`src/rtl/regfile_mp_if.sv`:
```
// Bus bundle for the multi-port register file: read ports, write ports and busy-set request.
// The master side is decode/writeback; the slave side is regfile_mp.
interface regfile_mp_if #(
  parameter int unsigned XLEN   = 32,
  parameter int unsigned NREG   = 32,
  parameter int unsigned NUM_RD = 2,
  parameter int unsigned NUM_WR = 1
);
  localparam int unsigned AW = $clog2(NREG);

  logic [NUM_RD-1:0]      rd_en_i;
  logic [NUM_RD*AW-1:0]   rd_addr_i;
  logic [NUM_RD*XLEN-1:0] rd_data_o;
  logic [NUM_RD-1:0]      rd_busy_o;
  logic [NUM_WR-1:0]      wr_en_i;
  logic [NUM_WR*AW-1:0]   wr_addr_i;
  logic [NUM_WR*XLEN-1:0] wr_data_i;
  logic                   bsy_set_i;
  logic [AW-1:0]          bsy_addr_i;

  modport master (
    output rd_en_i, rd_addr_i, wr_en_i, wr_addr_i, wr_data_i, bsy_set_i, bsy_addr_i,
    input  rd_data_o, rd_busy_o
  );

  modport slave (
    input  rd_en_i, rd_addr_i, wr_en_i, wr_addr_i, wr_data_i, bsy_set_i, bsy_addr_i,
    output rd_data_o, rd_busy_o
  );
endinterface

```
`src/rtl/regfile_mp.sv`:
```
// Multi-port register file with hardwired-zero x0, registered reads and a busy scoreboard.
// Define RF_BYPASS_EN to forward same-cycle writes and busy updates to the read ports.
module regfile_mp #(
  parameter int unsigned XLEN   = 32,
  parameter int unsigned NREG   = 32,
  parameter int unsigned NUM_RD = 2,
  parameter int unsigned NUM_WR = 1
) (
  input logic         clk_i,
  input logic         rst_ni,
  regfile_mp_if.slave rf
);
  localparam int unsigned AW = $clog2(NREG);

  logic [XLEN-1:0]        regs     [NREG];
  logic [XLEN-1:0]        regs_nxt [NREG];
  logic [NREG-1:0]        busy;
  logic [NREG-1:0]        busy_nxt;
  logic [NUM_RD*XLEN-1:0] rd_data;
  logic [NUM_RD-1:0]      rd_busy;

  // Ascending port order lets the highest-index writer win; the busy set is applied
  // after the writeback clears so a newly issued producer overrides a retiring one.
  always_comb begin
    regs_nxt = regs;
    busy_nxt = busy;
    for (int unsigned w = 0; w < NUM_WR; w++) begin
      if (rf.wr_en_i[w] && (rf.wr_addr_i[w*AW +: AW] != '0)) begin
        regs_nxt[rf.wr_addr_i[w*AW +: AW]] = rf.wr_data_i[w*XLEN +: XLEN];
        busy_nxt[rf.wr_addr_i[w*AW +: AW]] = 1'b0;
      end
    end
    if (rf.bsy_set_i && (rf.bsy_addr_i != '0)) begin
      busy_nxt[rf.bsy_addr_i] = 1'b1;
    end
  end

  always_ff @(posedge clk_i or negedge rst_ni) begin
    if (!rst_ni) begin
      regs    <= '{default: '0};
      busy    <= '0;
      rd_data <= '0;
      rd_busy <= '0;
    end else begin
      regs <= regs_nxt;
      busy <= busy_nxt;
      for (int unsigned p = 0; p < NUM_RD; p++) begin
        if (rf.rd_en_i[p]) begin
`ifdef RF_BYPASS_EN
          rd_data[p*XLEN +: XLEN] <= regs_nxt[rf.rd_addr_i[p*AW +: AW]];
          rd_busy[p]              <= busy_nxt[rf.rd_addr_i[p*AW +: AW]];
`else
          rd_data[p*XLEN +: XLEN] <= regs[rf.rd_addr_i[p*AW +: AW]];
          rd_busy[p]              <= busy[rf.rd_addr_i[p*AW +: AW]];
`endif
        end
      end
    end
  end

  assign rf.rd_data_o = rd_data;
  assign rf.rd_busy_o = rd_busy;
endmodule

```
`src/flat_wrapper.sv`:
```
// flat-port wrapper written by rule: the top's interface ports become plain ports
module regfile_mp_flat 
#(
  parameter int unsigned XLEN   = 32,
  parameter int unsigned NREG   = 32,
  parameter int unsigned NUM_RD = 2,
  parameter int unsigned NUM_WR = 1
)
  (clk_i, rst_ni, rf_rd_en_i, rf_rd_addr_i, rf_wr_en_i, rf_wr_addr_i, rf_wr_data_i, rf_bsy_set_i, rf_bsy_addr_i, rf_rd_data_o, rf_rd_busy_o);
  regfile_mp_if #(.XLEN(XLEN), .NREG(NREG), .NUM_RD(NUM_RD), .NUM_WR(NUM_WR)) rf_i ();
  input logic clk_i;
  input logic rst_ni;
  input wire logic [$bits(rf_i.rd_en_i)-1:0] rf_rd_en_i;
  input wire logic [$bits(rf_i.rd_addr_i)-1:0] rf_rd_addr_i;
  input wire logic [$bits(rf_i.wr_en_i)-1:0] rf_wr_en_i;
  input wire logic [$bits(rf_i.wr_addr_i)-1:0] rf_wr_addr_i;
  input wire logic [$bits(rf_i.wr_data_i)-1:0] rf_wr_data_i;
  input wire logic [$bits(rf_i.bsy_set_i)-1:0] rf_bsy_set_i;
  input wire logic [$bits(rf_i.bsy_addr_i)-1:0] rf_bsy_addr_i;
  output wire logic [$bits(rf_i.rd_data_o)-1:0] rf_rd_data_o;
  output wire logic [$bits(rf_i.rd_busy_o)-1:0] rf_rd_busy_o;
  assign rf_i.rd_en_i = rf_rd_en_i;
  assign rf_i.rd_addr_i = rf_rd_addr_i;
  assign rf_i.wr_en_i = rf_wr_en_i;
  assign rf_i.wr_addr_i = rf_wr_addr_i;
  assign rf_i.wr_data_i = rf_wr_data_i;
  assign rf_i.bsy_set_i = rf_bsy_set_i;
  assign rf_i.bsy_addr_i = rf_bsy_addr_i;
  assign rf_rd_data_o = rf_i.rd_data_o;
  assign rf_rd_busy_o = rf_i.rd_busy_o;
  regfile_mp #(.XLEN(XLEN), .NREG(NREG), .NUM_RD(NUM_RD), .NUM_WR(NUM_WR)) u_core (.clk_i(clk_i), .rst_ni(rst_ni), .rf(rf_i));
endmodule
```
`config.mk`:
```
export PLATFORM = ihp-sg13g2
export DESIGN_NAME = regfile_mp_flat
export DESIGN_NICKNAME = d
export VERILOG_FILES = /design/src/rtl/regfile_mp_if.sv /design/src/rtl/regfile_mp.sv /design/src/flat_wrapper.sv
export SDC_FILE = /design/constraint.sdc
export NUM_CORES = 2
export LEC_CHECK = 0
export BUFFER_PORTS_ARGS = -buffer_cell sg13g2_buf_2
export CAP_MARGIN = 20
export CORE_ASPECT_RATIO = 0.8
export CORE_MARGIN = 20
export CORE_UTILIZATION = 50
export DETAILED_ROUTE_END_ITERATION = 8
export PLACE_DENSITY = 0.68
export SLEW_MARGIN = 20
export SYNTH_ARGS = -nofsm -noshare
export SYNTH_HDL_FRONTEND = slang
export SYNTH_SLANG_ARGS = --single-unit
```
`constraint.sdc`:
```
create_clock -name clk_i -period 1.44 [get_ports clk_i]
set_input_delay 0.36 -clock clk_i [delete_from_list [all_inputs] [get_ports clk_i]]
set_output_delay 0.36 -clock clk_i [all_outputs]
set_load 0.01 [all_outputs]
```
==> impl_metrics.toml <==
[sta]
clock-skew-final_ns = 0.02169
setup_ws_ns = -0.01038
whs_ns = 0.1861
tns_ns = -0.01338
worstMarginPinSlew_ns = 0.3560
rsz0062_at_grt = "false"
hold_violations = 0
fin_crit_sh_pct = 100.7
drv_fanout = 1
slew_headroom_pct = 85.80
setup_viol = 2
finalCriticalPeriod_ns = 1.450
fmax_ghz = 0.6895
finalMaxSlewViolations = 0

[worst_setup_path]
critPathMostFrequentCell = "buf_4"
rr_worst_depth = 5
worstSetupPathType = "primary input to register"
path_max_fanout = 8
cp_num_buf_inv = 5
critPathSlowestCell = "mux4_1"
required_ns = 1.74
rr_endpoint = "u_core.rf.rd_data_o[2]$_DFFE_PN0P_"
r2r_setup_slack_ns = 0.30
endpoint_kind = "register"
cp_top_family = "buffers and inverters"
critical_path.max_stage_delay_ns = 0.23
crit_chain = "buf_2, buf_4, buf_4, buf_4, buf_4, mux4_1, mux2_1, a22oi_1, o21ai_1, a21o_1"
reg2reg_from = "u_core.regs[834]$_DFFE_PN0P_"
startpoint_type = "primary input"
crit_arrival_ns = 1.75

[grt]
overflow = 0
grt_util_metal3_pct = 24.27
grt_use_total_pct = 13.42
grt_max_degree = 17
grt_pass1_vias = 42130
antenna_found_initial = 0
use_metal2_pct = 29.56
grt_pass1_wl_mm = 383.1
gr-usage-metal4_pct = 0.2077
top_usage_layer = "Metal2"

[clock_tree]
clock_latency_ns = 0.43
cts_max_path_buffers = 4
cts_tree = "built"
cts_root_buf = "buf_16"
clk_pin_slew_ns = 0.02
cts_setup_buffers = 0
htree_levels = 5
numCtsBuffers = 186
clock_sinks = 1089
hold_buffers = 0

[flow_run]
maxCapViolCount = 0

[drt]
drc = 0
vias = 39790
antenna_left = 0
wl_mm = 272.9
drt_iter0_markers = 2540
avgViaCountPerCell = 7.837
wire_per_inst_um = 53.76
drt_first_pass_iters = 5

[power_and_ir_drop]
clock_power_share_pct = 31.6
cell_internal_pwr_mw = 76.16
p_leak_nw = 6677
ir_drop_mv = 15.95
p_switching_mw = 17.68
p_comb_share_pct = 13.1
power_density_mw_per_mm2 = 733.8
power_switching_share_pct = 18.84
p_seq_share_pct = 55.3
finalPower_mw = 93.85

[hold_path]
hold_class = "primary input to register"
hold_end = "u_core.regs[526]$_DFFE_PN0P_"
hp-start = "rf_wr_data_i[14]"
worstHoldPathCells = 2

[floorplan]
pin_count = 124
row_count = 109
start_util_pct = 50.65
core_mm2 = 0.2146
tap_cells = 0
die-width_um = 561.2
fp.dieArea_mm2 = 0.2565
die-height_um = 457.0

[cells_and_area]
area_growth_pct = 17.68
fillerInstances = 9785
drive_gt1_share_pct = 19.78
fin_area_mm2 = 0.1279
diodes = 0
fin_nets = 5126

[synth]
synth_area_leaders = "dfrbpq_1 (49%), mux2_1 (21%), mux4_1 (16%)"
yosysSeqAreaShare_pct = 49.09
syn_inst = 4104
synth_flop_cell = "dfrbpq_1"
synth-seq-cells = 1089
synthDominantCellAreaShare_pct = 49.09
synth_nets = 4162
synth_cell_type_count = 36
yosysMostFrequentCell = "mux2_1"
yosys-top-cells-count = "mux2_1 (1238), dfrbpq_1 (1089), mux4_1 (450), buf_8 (159), buf_1 (156)"
syn_avg_cell_area_um2 = 26.48
synth_area_leader_cell = "dfrbpq_1"
synth_warnings = 1
synth_area_mm2 = 0.1087

[placement]
placed_cell_area_mm2 = 0.1190
gp_routability_congestion = 0.5003
hpwl_mm = 206.8
port_buffers = 123

[outcome]
status = "finished with violations"
violations = "fanout limit, setup timing"
[per-stage QoR]
step	util [%]	instances	setup slack (ns)
after floorplan	-	4104	0.1018
after global placement	55.45	4879	-0.4515
after detailed placement	55.45	4880	-0.6409
after CTS	59.60	5077	0.02975
after global routing	59.60	5077	0.01307
final	59.60	5077	-0.01038
[kinds of logic after synthesis]
logic type | after synthesis | synth area share [%]
AOI/OAI and AO/OA | 358 | 3.477
buffers and inverters | 551 | 7.580
DFF | 1089 | 49.09
muxes | 1688 | 36.45
and+or+nand+nor | 418 | 3.406
[area by class of cell]
| class | instances | area [µm²] | share of cell area [%] |
|---|---|---|---|
| clock buffer | 196 | 8891 | 6.951 |
| clock inverter | 1 | 5.443 | 0.004256 |
| inverter | 40 | 225.0 | 0.1759 |
| multi-input combinational | 2464 | 47090 | 36.82 |
| sequential | 1089 | 53350 | 41.71 |
| timing repair buffer | 1287 | 18330 | 14.33 |
[placed cells by master, fill, tap and decap left out, types with 80 or more instances in the layout]
master / instances
nand2_1: 96
mux4_1: 450
buf_16: 282
o21ai_1: 120
buf_2: 325
mux2_1: 1238
buf_8: 269
nor2_1: 80
a22oi_1: 118
buf_1: 506
dfrbpq_1: 1089
buf_4: 101
[worst max path at each step]
| stage | from | end | slack, ns | depth (start not counted) |
|---|---|---|---|---|
| floorplan | rf_rd_addr_i[7] | u_core.rf.rd_data_o[42]$_DFFE_PN0P_ | 0.10 | 8 |
| global placement | rf_rd_addr_i[2] | u_core.rf.rd_data_o[25]$_DFFE_PN0P_ | -0.45 | 9 |
| detailed placement | rf_rd_addr_i[2] | u_core.rf.rd_data_o[4]$_DFFE_PN0P_ | -0.64 | 10 |
| CTS | rf_rd_addr_i[2] | u_core.rf.rd_data_o[4]$_DFFE_PN0P_ | 0.03 | 10 |
| global route | rf_rd_addr_i[6] | u_core.rf.rd_data_o[54]$_DFFE_PN0P_ | 0.01 | 9 |
| finish | rf_rd_addr_i[2] | u_core.rf.rd_data_o[4]$_DFFE_PN0P_ | -0.01 | 10 |
[per-layer routing]
layer	up-vias	part of all wire [%]	routed length, µm
Metal5	-	0.057	156
Metal4	12	2.8	7659
Metal3	1009	50	135400
Metal2	19980	48	129700
Metal1	18790	-	-
[registers in the layout, indices dropped and copies added, names as in the netlist]
| name | flops |
|---|---|
| u_core.regs | 992 |
| u_core.rf.rd_busy_o | 2 |
| u_core.busy | 31 |
| u_core.rf.rd_data_o | 64 |
[power groups by stage]
stage                     clock, mW  sequential (mW)  combinational [mW]
after floorplan                   0             50.8                8.80
final                          29.7             51.9                12.3
after global placement            0             51.9                11.9
after detailed placement          0             52.0                12.1
after CTS                      29.6             51.8                12.2
after global routing           30.7             52.3                13.0
[repair_timing]
item / in CTS / in global routing
resized for setup: 1 / 2
endpoints found under the setup margin: 2 / 2
endpoints found under the hold margin: 0 / 0
pin swaps: 0 / 0
No activity file was read; power rests on OpenSTA's default activity.
